`src/rtl/mem_stage.sv`:
```
// Memory stage of the RV32I pipeline: issues loads/stores over a valid/ready port and registers the writeback bundle.
// Optional misaligned-access trap is enabled by defining MEM_MISALIGN_TRAP_EN.
module mem_stage #(
    parameter int unsigned TIMEOUT_CYCLES = 0
) (
    input  logic        clk,
    input  logic        reset,
    input  logic        ex_valid,
    output logic        ex_ready,
    input  logic        ex_RegWrite,
    input  logic [1:0]  ex_ResultSrc,
    input  logic        ex_MemWrite,
    input  logic [2:0]  ex_funct3,
    input  logic [31:0] ex_alu_result,
    input  logic [31:0] ex_rd2,
    input  logic [4:0]  ex_rd,
    input  logic [31:0] ex_pc_cur,
    output logic        dmem_req_valid,
    input  logic        dmem_req_ready,
    output logic [31:0] dmem_addr,
    output logic        dmem_we,
    output logic [3:0]  dmem_be,
    output logic [31:0] dmem_wdata,
    input  logic        dmem_rsp_valid,
    input  logic [31:0] dmem_rdata,
    output logic        wb_valid,
    output logic        wb_RegWrite,
    output logic [4:0]  wb_rd,
    output logic [31:0] wb_result,
    output logic [31:0] wb_pc_cur,
    output logic        wb_fault
);

    localparam logic [1:0] RESULT_SRC_MEM = 2'b01;
    localparam int CNT_W = (TIMEOUT_CYCLES > 1) ? $clog2(TIMEOUT_CYCLES) : 1;
    localparam logic [CNT_W-1:0] TO_LAST =
        CNT_W'((TIMEOUT_CYCLES > 0) ? (TIMEOUT_CYCLES - 1) : 0);

    typedef enum logic [1:0] {S_IDLE, S_REQ, S_WAIT} state_t;

    state_t state, state_next;

    logic             r_RegWrite;
    logic             r_is_store;
    logic [2:0]       r_funct3;
    logic [31:0]      r_alu;
    logic [4:0]       r_rd;
    logic [31:0]      r_pc;
    logic [CNT_W-1:0] to_cnt;

    logic        accept;
    logic        ex_is_load;
    logic        ex_is_mem;
    logic        ex_misaligned;
    logic [1:0]  ex_off;
    logic [3:0]  ex_be;
    logic [31:0] ex_wdata;
    logic [1:0]  r_off;
    logic [7:0]  ld_byte;
    logic [15:0] ld_half;
    logic [31:0] ld_data;
    logic        rsp_hit;
    logic        timed_out;

    assign ex_ready   = (state == S_IDLE);
    assign accept     = ex_valid && ex_ready;
    assign ex_is_load = (ex_ResultSrc == RESULT_SRC_MEM) && !ex_MemWrite;
    assign ex_is_mem  = ex_MemWrite || ex_is_load;
    assign ex_off     = ex_alu_result[1:0];
    assign r_off      = r_alu[1:0];
    assign rsp_hit    = (state == S_WAIT) && dmem_rsp_valid;
    // A response on the expiry cycle takes priority over the timeout.
    assign timed_out  = (TIMEOUT_CYCLES > 0) && (state == S_WAIT) && !dmem_rsp_valid
                        && (to_cnt == TO_LAST);

`ifdef MEM_MISALIGN_TRAP_EN
    always_comb begin
        ex_misaligned = 1'b0;
        case (ex_funct3)
            3'b001:  ex_misaligned = ex_is_mem && ex_off[0];
            3'b101:  ex_misaligned = ex_is_load && ex_off[0];
            3'b010:  ex_misaligned = ex_is_mem && (ex_off != 2'b00);
            default: ex_misaligned = 1'b0;
        endcase
    end
`else
    assign ex_misaligned = 1'b0;
`endif

    always_comb begin
        ex_be    = 4'b1111;
        ex_wdata = ex_rd2;
        case (ex_funct3)
            3'b000: begin
                ex_be    = 4'b0001 << ex_off;
                ex_wdata = {4{ex_rd2[7:0]}};
            end
            3'b001: begin
                ex_be    = 4'b0011 << {ex_off[1], 1'b0};
                ex_wdata = {2{ex_rd2[15:0]}};
            end
            default: ;
        endcase
    end

    always_comb begin
        ld_byte = dmem_rdata[7:0];
        case (r_off)
            2'd1:    ld_byte = dmem_rdata[15:8];
            2'd2:    ld_byte = dmem_rdata[23:16];
            2'd3:    ld_byte = dmem_rdata[31:24];
            default: ld_byte = dmem_rdata[7:0];
        endcase
        ld_half = r_off[1] ? dmem_rdata[31:16] : dmem_rdata[15:0];
        case (r_funct3)
            3'b000:  ld_data = {{24{ld_byte[7]}}, ld_byte};
            3'b001:  ld_data = {{16{ld_half[15]}}, ld_half};
            3'b100:  ld_data = {24'd0, ld_byte};
            3'b101:  ld_data = {16'd0, ld_half};
            default: ld_data = dmem_rdata;
        endcase
    end

    always_comb begin
        state_next = state;
        case (state)
            S_IDLE: if (accept && ex_is_mem && !ex_misaligned) state_next = S_REQ;
            S_REQ:  if (dmem_req_ready) state_next = r_is_store ? S_IDLE : S_WAIT;
            S_WAIT: if (rsp_hit || timed_out) state_next = S_IDLE;
            default: state_next = S_IDLE;
        endcase
    end

    always_ff @(posedge clk) begin
        if (reset) state <= S_IDLE;
        else       state <= state_next;
    end

    // Bundle capture, dmem request registers and the one-cycle writeback pulse.
    always_ff @(posedge clk) begin
        if (reset) begin
            r_RegWrite     <= 1'b0;
            r_is_store     <= 1'b0;
            r_funct3       <= 3'd0;
            r_alu          <= 32'd0;
            r_rd           <= 5'd0;
            r_pc           <= 32'd0;
            to_cnt         <= '0;
            dmem_req_valid <= 1'b0;
            dmem_addr      <= 32'd0;
            dmem_we        <= 1'b0;
            dmem_be        <= 4'd0;
            dmem_wdata     <= 32'd0;
            wb_valid       <= 1'b0;
            wb_RegWrite    <= 1'b0;
            wb_rd          <= 5'd0;
            wb_result      <= 32'd0;
            wb_pc_cur      <= 32'd0;
            wb_fault       <= 1'b0;
        end else begin
            wb_valid <= 1'b0;
            wb_fault <= 1'b0;
            case (state)
                S_IDLE: if (accept) begin
                    r_RegWrite <= ex_RegWrite;
                    r_is_store <= ex_MemWrite;
                    r_funct3   <= ex_funct3;
                    r_alu      <= ex_alu_result;
                    r_rd       <= ex_rd;
                    r_pc       <= ex_pc_cur;
                    if (ex_is_mem && !ex_misaligned) begin
                        dmem_req_valid <= 1'b1;
                        dmem_addr      <= {ex_alu_result[31:2], 2'b00};
                        dmem_we        <= ex_MemWrite;
                        dmem_be        <= ex_be;
                        dmem_wdata     <= ex_wdata;
                    end else begin
                        wb_valid    <= 1'b1;
                        wb_RegWrite <= ex_RegWrite && !ex_misaligned;
                        wb_rd       <= ex_rd;
                        wb_result   <= ex_alu_result;
                        wb_pc_cur   <= ex_pc_cur;
                        wb_fault    <= ex_misaligned;
                    end
                end
                S_REQ: if (dmem_req_ready) begin
                    dmem_req_valid <= 1'b0;
                    dmem_we        <= 1'b0;
                    dmem_be        <= 4'd0;
                    to_cnt         <= '0;
                    if (r_is_store) begin
                        wb_valid    <= 1'b1;
                        wb_RegWrite <= 1'b0;
                        wb_rd       <= r_rd;
                        wb_result   <= r_alu;
                        wb_pc_cur   <= r_pc;
                    end
                end
                S_WAIT: begin
                    if (rsp_hit) begin
                        wb_valid    <= 1'b1;
                        wb_RegWrite <= r_RegWrite;
                        wb_rd       <= r_rd;
                        wb_result   <= ld_data;
                        wb_pc_cur   <= r_pc;
                    end else if (timed_out) begin
                        wb_valid    <= 1'b1;
                        wb_RegWrite <= 1'b0;
                        wb_rd       <= r_rd;
                        wb_result   <= 32'd0;
                        wb_pc_cur   <= r_pc;
                        wb_fault    <= 1'b1;
                    end else begin
                        to_cnt <= to_cnt + CNT_W'(1);
                    end
                end
                default: ;
            endcase
        end
    end

endmodule

```
`config.mk`:
```
export PLATFORM = asap7
export DESIGN_NAME = mem_stage
export DESIGN_NICKNAME = d
export VERILOG_FILES = /design/src/rtl/mem_stage.sv
export SDC_FILE = /design/constraint.sdc
export NUM_CORES = 1
export LEC_CHECK = 0
export BUFFER_PORTS_ARGS = -buffer_cell BUFx2_ASAP7_75t_R
export CORE_ASPECT_RATIO = 0.7
export CORE_MARGIN = 1
export CORE_UTILIZATION = 45
export CORNER = TC
export DETAILED_ROUTE_END_ITERATION = 10
export PLACE_DENSITY = 0.72
export SETUP_SLACK_MARGIN = 20.0
export SYNTH_ARGS = -nofsm -noshare
export SYNTH_HDL_FRONTEND = slang
export SYNTH_SLANG_ARGS = --single-unit
```
`constraint.sdc`:
```
# times in ps, capacitances in fF
create_clock -name clk -period 260 [get_ports clk]
set_input_delay 65 -clock clk [delete_from_list [all_inputs] [get_ports clk]]
set_output_delay 65 -clock clk [all_outputs]
set_load 2 [all_outputs]
```
Word-level counts from Yosys, hierarchy flattened:

Cells that the tools add are included.
Widths: inputs -> output; s select.

* latch bits: 0
* register bits: 215
* output and inout port bits: 143
* input port bits: 145
* memories: 0
* bits in read-only memories: 0
* RAM bits: 0
* logic and storage cells: 103

* bitwise operators: 0
* multiplexer cells: 51
* divide/modulo/power cells: 0
* equality and inequality tests: 17
* $lt $le $gt $ge: 0
* $add $sub $neg: 0
* reduce and logical (&&, ||, !) cells: 16
* $mul: 0
* shifts and indexed selects: 2

Operators by type and width (number)
* $mux 32: 10
* $pmux 32 s3: 2
* $pmux 32 s4: 1
* $pmux 32 s2: 1
* $mux 5: 5
* $pmux 8 s3: 1
* $mux 16: 1
* $pmux 4 s2: 2
* $mux 1: 15
* $pmux 5 s3: 1
* $mux 4: 3
* $mux 2: 4
* $ne 2x2->1 const B: 4
* $eq 2x1->1 const B: 3
* $eq 2x2->1 const B: 3
* $eq 3x1->1 const B: 2
* $eq 3x3->1 const B: 2
* $logic_not 3->1: 2
* $ne 2x1->1 const B: 3
* $pmux 1 s3: 2
* $pmux 2 s3: 1
* $reduce_and 3->1: 2
* $reduce_and 6->1: 1
* $logic_and 1x1->1: 4
* other kinds (10): 11

Logic depth before layout (Yosys ltp):

Gate-level depths: netlist (run 1).

* depth after elaboration: 6
* mapped depth: 8
* mapped depth without buffers: 5

Worst setup path before layout (run 1):

No wires, ideal clock.

* kind: flip-flop to flip-flop
* start point: reg state[1]
* end point: reg wb_pc_cur[0]
* slack: -3.9 ps
* period minus slack after synthesis: 263.9 ps
* cell stages (with the launch flop): 8
* required time: 239.6 ps
* arrival time: 243.5 ps
* setup time: 20.4 ps
* buffers on the path: 2
* cells stage by stage: DFFHQNx1 OR2x2 AO32x1 OA21x2 BUFx6f BUFx6f OA211x2 AOI211x1

* word-level cells in the longest chain between the ends: 4
* elaborated cells on any way between the ends: 13
* those cells by class: eq/ne: 7; mux: 1; reduce/logical: 5

RTL lines
* start, declared: RTL line 41 `state_t state, state_next;`
* start signal, assigned: RTL line 136 `else state <= state_next;`
* $eq 2x2->1 or $logic_not 2->1 (tied branches): RTL line 71, 163, 65
* $logic_and 1x1->1, on equally long branches: RTL line 71, 66
* $ne 2x2->1 (no source line) or $ne 2x1->1 (tied branches)
* $reduce_and 6->1 (no source line)
* end signal, assigned: RTL line 182 `wb_pc_cur <= ex_pc_cur;`
* end signal, assigned: RTL line 196 `wb_pc_cur <= r_pc;`
* end signal, assigned: RTL line 205 `wb_pc_cur <= r_pc;`
* end, declared: RTL line 30 `output logic [31:0] wb_pc_cur,`

Several ways; a longest one is shown, not always the timed one.
A chain may end at the register's enable or synchronous reset.

Final worst setup path (run 1):

* start point: reg state[1]
* end point: reg wb_result[11]

* word-level cells in the longest chain between the ends: 4
* elaborated cells on any way between the ends: 13
* those cells by class: eq/ne: 7; mux: 1; reduce/logical: 5

RTL lines
* $eq 2x2->1 or $logic_not 2->1 (tied branches): RTL line 71, 163, 65
* $logic_and 1x1->1, on equally long branches: RTL line 71, 66
* $ne 2x2->1 (no source line) or $ne 2x1->1 (tied branches)
* $reduce_and 6->1 (no source line)
* end signal, assigned: RTL line 181 `wb_result <= ex_alu_result;`
* end signal, assigned: RTL line 195 `wb_result <= r_alu;`
* end signal, assigned: RTL line 204 `wb_result <= ld_data;`
* end, declared: RTL line 29 `output logic [31:0] wb_result,`

Several ways; a longest one is shown, not always the timed one.

==> results.json, run 1 <==
{
  "status": "finished with violations",
  "violations": "setup timing",
  "yosysTopAreaCell": "DFFHQNx1",
  "grt_pass1_wl_mm": 6.488,
  "vias_per_cell": 8.047,
  "post-route-util_pct": 55.39,
  "wl_mm": 4.358,
  "end_kind": "flip-flop",
  "overflow": 0,
  "cts_tree": "built",
  "cts.clk_slew.worst_paths_ps": 20,
  "crit_arrival_ps": 360,
  "period_needed_ps": 298.3,
  "worst_slack_ps": -38.34,
  "ys_top_cells_by_count": "OA211x2 (218), DFFHQNx1 (215), INVx1 (170), NAND2x1 (151)",
  "ant_nets": 0,
  "finalNetCount": 1675,
  "setup_viol": 101,
  "synth_area_leaders": "DFFHQNx1 (39%), OA211x2 (16%), NAND2x1 (8.2%)",
  "tns_ps": -1964,
  "peakVddDrop_mv": 6.014,
  "fin_crit_sh_pct": 114.7,
  "postPlaceCellArea_um2": 185.6,
  "pre_cts_ws_ps": -18.47,
  "cp.required_ps": 322,
  "die_h_um": 17.85,
  "clock_skew_ps": 7.365,
  "synth-async-reset-ratio_pct": 0,
  "syn2layout_area_growth_pct": 21.27,
  "synth_area_um2": 161.5,
  "seq_area_frac_synth_pct": 38.83,
  "worstMarginPinSlew_ps": 98.02,
  "root_buffer": "BUFx8",
  "cellPowerDensity_mw_per_mm2": 13640,
  "yosys_warnings": 1,
  "rows": 58,
  "initial_core_util_pct": 45.68,
  "drc_errors": 0,
  "max_freq_mhz": 3352,
  "critPathLaunchType": "flip-flop",
  "grt_pass1_vias": 11830,
  "cts.sinks": 215,
  "cts_hold_buf": 0,
  "yosysMostFrequentCell": "OA211x2",
  "gp_congestion": 0.5882,
  "firstDrtPassIters": 4,
  "drtIter0Drc": 290,
  "avgSynthCellArea_um2": 0.1296,
  "post_route_cells_drive_above_1_share_pct": 46.48,
  "cts.htree.levels": 1,
  "slew_headroom_pct": 69.37,
  "synth_ff_type": "DFFHQNx1",
  "route.vias.total": 13290,
  "die_area_um2": 439.7,
  "routedWlPerCell_um": 2.638,
  "syn-instance-count": 1246,
  "p_leak_nw": 175.0,
  "slew_viol_final": 0,
  "max-cap-violations": 0,
  "holdCritPathClass": "input pin to flip-flop",
  "rsz0062_at_grt": "true",
  "critPathKind": "flip-flop to flip-flop",
  "synth_top_area_share_pct": 38.83,
  "postLayoutCellArea_um2": 195.8,
  "clk_latency_ps": 81,
  "port_buffers": 284,
  "core_region_area_um2": 353.5,
  "cp_max_fo": 19,
  "cts_max_path_buffers": 3,
  "synth_seq_cells": 215,
  "pin_count": 288,
  "ys_types": 32,
  "dp_hpwl_mm": 3.138,
  "diodes": 0,
  "die_w_um": 24.64,
  "grt_max_degree": 61,
  "power.total_mw": 2.671,
  "hold_viol_final": 0,
  "cts_buffers": 13,
  "track_usage_pct": 11.42
}
-- layer usage --
layer / GRT usage [%] / vias up / routed length [um]
M1: - / 4929 / -
M2: 29.45 / 7157 / 1777
M3: 19.83 / 965 / 1817
M4: 3.789 / 235 / 542
M5: 3.311 / 6 / 211
M6: 0 / 2 / 5
M7: 0 / - / 4
-- layout by cell type, fill, tap and decap left out, types with 2 or more instances in the layout --
cell type	count
INVx1	164
BUFx8	4
BUFx12f	10
OR4x1	2
AND3x1	27
OA211x2	218
BUFx24	4
AO21x1	93
BUFx3	52
OAI21x1	6
BUFx4f	5
INVx5	2
AND2x2	18
TIELOx1	3
BUFx16f	12
NOR2x1	12
DFFHQNx2	2
DFFHQNx1	213
OR2x2	13
OA22x2	6
INVx2	6
NAND2x1	151
BUFx6f	37
AOI211x1	46
NAND2x2	4
OR3x1	27
INVx3	2
OA21x2	32
BUFx2	280
OAI22x1	4
AOI221x1	23
AOI21x1	23
AO32x1	9
AO221x1	17
-- area by class of cell --
cell class              instances  area (um^2)
clock inverters                 3       0.2770
inverters                     172        7.684
clock buffers                  18        4.870
repair buffers                387        35.20
fillers                      1783        157.7
multi-input cells             738        81.53
well taps                     116        3.383
tie cells                       3       0.1312
flip-flops and latches        215        62.72
-- per-stage QoR --
step | hold slack [ps] | instances
final | 14.29 | 1652
after global routing | 10.56 | 1652
after CTS | 12.39 | 1646
after detailed placement | 52.20 | 1608
after global placement | 51.84 | 1608
after floorplan | 50.17 | 1248
-- power breakdown --
part	switching (mW)	leakage (nW)	total, mW	internal, mW
combinational	0.374	118	0.743	0.369
clock	0.352	7.87	0.754	0.402
sequential	0.0591	48.7	1.17	1.11
total	0.785	175	2.67	1.89
-- logic make-up after synthesis --
kind of cell    Yosys count  synth area share (%)
flops                   215                 38.83
other cells               1               0.02709
simple gates            257                 14.10
xor+xnor                  1               0.09933
compound gates          480                 36.17
buf+inv                 292                 10.78
-- repair_timing --
action,CTS,global route
pin swaps,3,4
endpoints found under the setup margin,238,323
gates resized for setup,37,23
setup buffers,11,3
cloned,6,3
endpoints found under the hold margin,0,0
-- worst max-delay path, stage by stage, from the launching register on --
cell and delay (ps):
DFFHQNx2 63, BUFx6f 23, BUFx6f 23, AO32x1 41, OA21x2 30, BUFx3 26
BUFx6f 24, OA21x2 24, AOI221x1 15
-- final timing paths --
check        slack, ps  cells past startpoint            end           start
max reg2reg        -38                      8  wb_result[11]        state[1]
min reg2reg         52                      1        dmem_we         dmem_we
min                 14                      3  wb_result[31]  dmem_rdata[31]
max                -38                      8  wb_result[11]        state[1]
-- registers in the layout (all words and copies together) (netlist names), 2 cells and up --
| signal | cells |
|---|---|
| dmem_be | 4 |
| dmem_wdata | 32 |
| r_pc | 32 |
| r_rd | 5 |
| wb_result | 32 |
| wb_pc_cur | 32 |
| wb_rd | 5 |
| state | 2 |
| r_alu | 32 |
| dmem_addr | 30 |
| r_funct3 | 3 |
(Power assumes the default switching activity.)
==> run 2: changes to the inputs <==
--- a/config.mk
+++ b/config.mk
@@ -12,7 +12,6 @@
 export CORNER = TC
 export DETAILED_ROUTE_END_ITERATION = 10
 export PLACE_DENSITY = 0.72
-export SETUP_SLACK_MARGIN = 20.0
 export SYNTH_ARGS = -nofsm -noshare
 export SYNTH_HDL_FRONTEND = slang
 export SYNTH_SLANG_ARGS = --single-unit
==> run 2 against run 1 <==
Effect of this change:
- the run still ends with setup timing unresolved
- sequential power hardly changed
- via count hardly changed
- cell count is 0.67% higher
- sequential share of layout area is 0.31 points lower
- clock skew is 0.19 ps lower
- combinational power is 2% higher
- largest cell class unchanged
- design area is 0.95% higher
- die area stayed put
- count of clock-buffer cells in the layout is 2 higher
- non-clock buffer count is 11 higher
==> results.json, run 2 (synthesized netlist as in run 1, its figures left out) <==
{
  "cp_num_buf_inv": 3,
  "holdCritPathClass": "input pin to flip-flop",
  "cts_hold_buf": 0,
  "ff2ff_path_depth": 7,
  "track_usage_pct": 11.12,
  "placed_cells": 1609,
  "cp_slowest_cell": "DFFHQNx2",
  "cts.htree.levels": 1,
  "layout_common_cells": "BUFx2 (284), OA211x2 (218), DFFHQNx1 (214)",
  "cp.required_ps": 322,
  "pin_count": 288,
  "gp_congestion": 0.5651,
  "tns_ps": -3054,
  "dp_hpwl_mm": 3.074,
  "cp_max_fo": 18,
  "critPathKind": "flip-flop to flip-flop",
  "drtIter0Drc": 313,
  "postPlaceCellArea_um2": 185.1,
  "slew_viol_final": 0,
  "initial_core_util_pct": 45.68,
  "r2r-end": "wb_rd[4]",
  "wl_mm": 4.379,
  "status": "finished with violations",
  "post_route_cells_drive_above_1_share_pct": 46.86,
  "power.total_mw": 2.691,
  "final_common_cell": "BUFx2",
  "hold_viol_final": 0,
  "cellPowerDensity_mw_per_mm2": 13610,
  "die_w_um": 24.64,
  "cts.clk_slew.worst_paths_ps": 18,
  "pre_cts_ws_ps": -13.74,
  "min_from": "ex_RegWrite",
  "fin_crit_sh_pct": 112.9,
  "postLayoutCellArea_um2": 197.6,
  "reg2reg_setup_slack_ps": -34,
  "firstDrtPassIters": 4,
  "diodes": 0,
  "max-cap-violations": 0,
  "clk_latency_ps": 81,
  "violations": "setup timing",
  "slew_headroom_pct": 64.76,
  "overflow": 0,
  "period_needed_ps": 293.6,
  "crit_cells": 7,
  "routedWlPerCell_um": 2.633,
  "peakVddDrop_mv": 5.697,
  "grtUsagem4_pct": 3.379,
  "cpPeakStageDelay_ps": 63,
  "cpMostUsedCell": "BUFx6f",
  "cpLargestDelayFamily": "compound AO/OA/AOI/OAI gates",
  "whs_ps": 17.96,
  "worstMarginPinSlew_ps": 112.8,
  "cts_tree": "built",
  "crit_chain": "BUFx6f -> BUFx6f -> AO32x1 -> OA21x2 -> BUFx6f -> OA211x2 -> AOI211x1",
  "port_buffers": 284,
  "m3_usage_pct": 19.26,
  "drc_errors": 0,
  "root_buffer": "BUFx8",
  "rows": 58,
  "syn2layout_area_growth_pct": 22.41,
  "die_area_um2": 439.7,
  "max_freq_mhz": 3406,
  "ant_nets": 0,
  "vias_per_cell": 7.993,
  "whs_endpoint": "r_RegWrite",
  "rsz0062_at_grt": "true",
  "crit_arrival_ps": 356,
  "finalNetCount": 1686,
  "grt_pass1_vias": 11780,
  "critPathLaunchType": "flip-flop",
  "setup_viol": 151,
  "core_region_area_um2": 353.5,
  "cts_buffers": 13,
  "clock_skew_ps": 7.179,
  "cts_max_path_buffers": 3,
  "post-route-util_pct": 55.91,
  "nFillCells": 1774,
  "hold_depth": 2,
  "worst_slack_ps": -33.61,
  "end_kind": "flip-flop",
  "rr_startpoint": "state[1]",
  "die_h_um": 17.85,
  "grt.busiest_layer": "M2",
  "route.vias.total": 13290,
  "grt_pass1_wl_mm": 6.369,
  "p_leak_nw": 178.2,
  "use_m2_pct": 28.69,
  "grt_max_degree": 65,
  "layout.cells.non_filler": 1663,
  "cts.sinks": 215
}
==> run 2: layer usage <==
metal	vias up	part of all wire (%)	wire length, um
M1	4951	-	-
M5	0	5.6	244
M4	215	11	498
M7	-	0	0
M6	0	0	0
M3	976	42	1855
M2	7151	41	1781
==> run 2: report_power, final <==
| part | leakage, nW | internal (mW) | switching (mW) |
|---|---|---|---|
| combinational | 122 | 0.380 | 0.377 |
| clock | 7.94 | 0.411 | 0.347 |
| sequential | 48.6 | 1.12 | 0.0582 |
| total | 178 | 1.91 | 0.782 |
==> run 2: repair_timing <==
item / CTS / global route
setup buffers: 5 / 12
endpoints found under the setup margin: 62 / 203
resized for setup: 17 / 54
pin swaps: 1 / 11
gates cloned: 2 / 14
==> run 2: how the worst max path moves through the flow <==
stage,startpoint,endpoint,slack [ps]
floorplan,state[1],wb_pc_cur[0],-4
global placement,dmem_rsp_valid,wb_pc_cur[24],-13
detailed placement,dmem_rsp_valid,wb_pc_cur[6],-14
CTS,state[1],ex_ready,-34
global route,state[0],ex_ready,-39
finish,state[1],wb_rd[4],-34
==> run 2: layout make-up <==
class | instances | area, um^2 | share of cell area [%]
Tie cell | 3 | 0.1312 | 0.06639
Inverter | 172 | 7.640 | 3.865
Clock inverter | 1 | 0.1021 | 0.05164
Tap cell | 116 | 3.383 | 1.711
Multi-Input combinational cell | 738 | 81.69 | 41.33
Timing Repair Buffer | 398 | 36.90 | 18.67
Sequential cell | 215 | 62.71 | 31.73
Clock buffer | 20 | 5.088 | 2.575
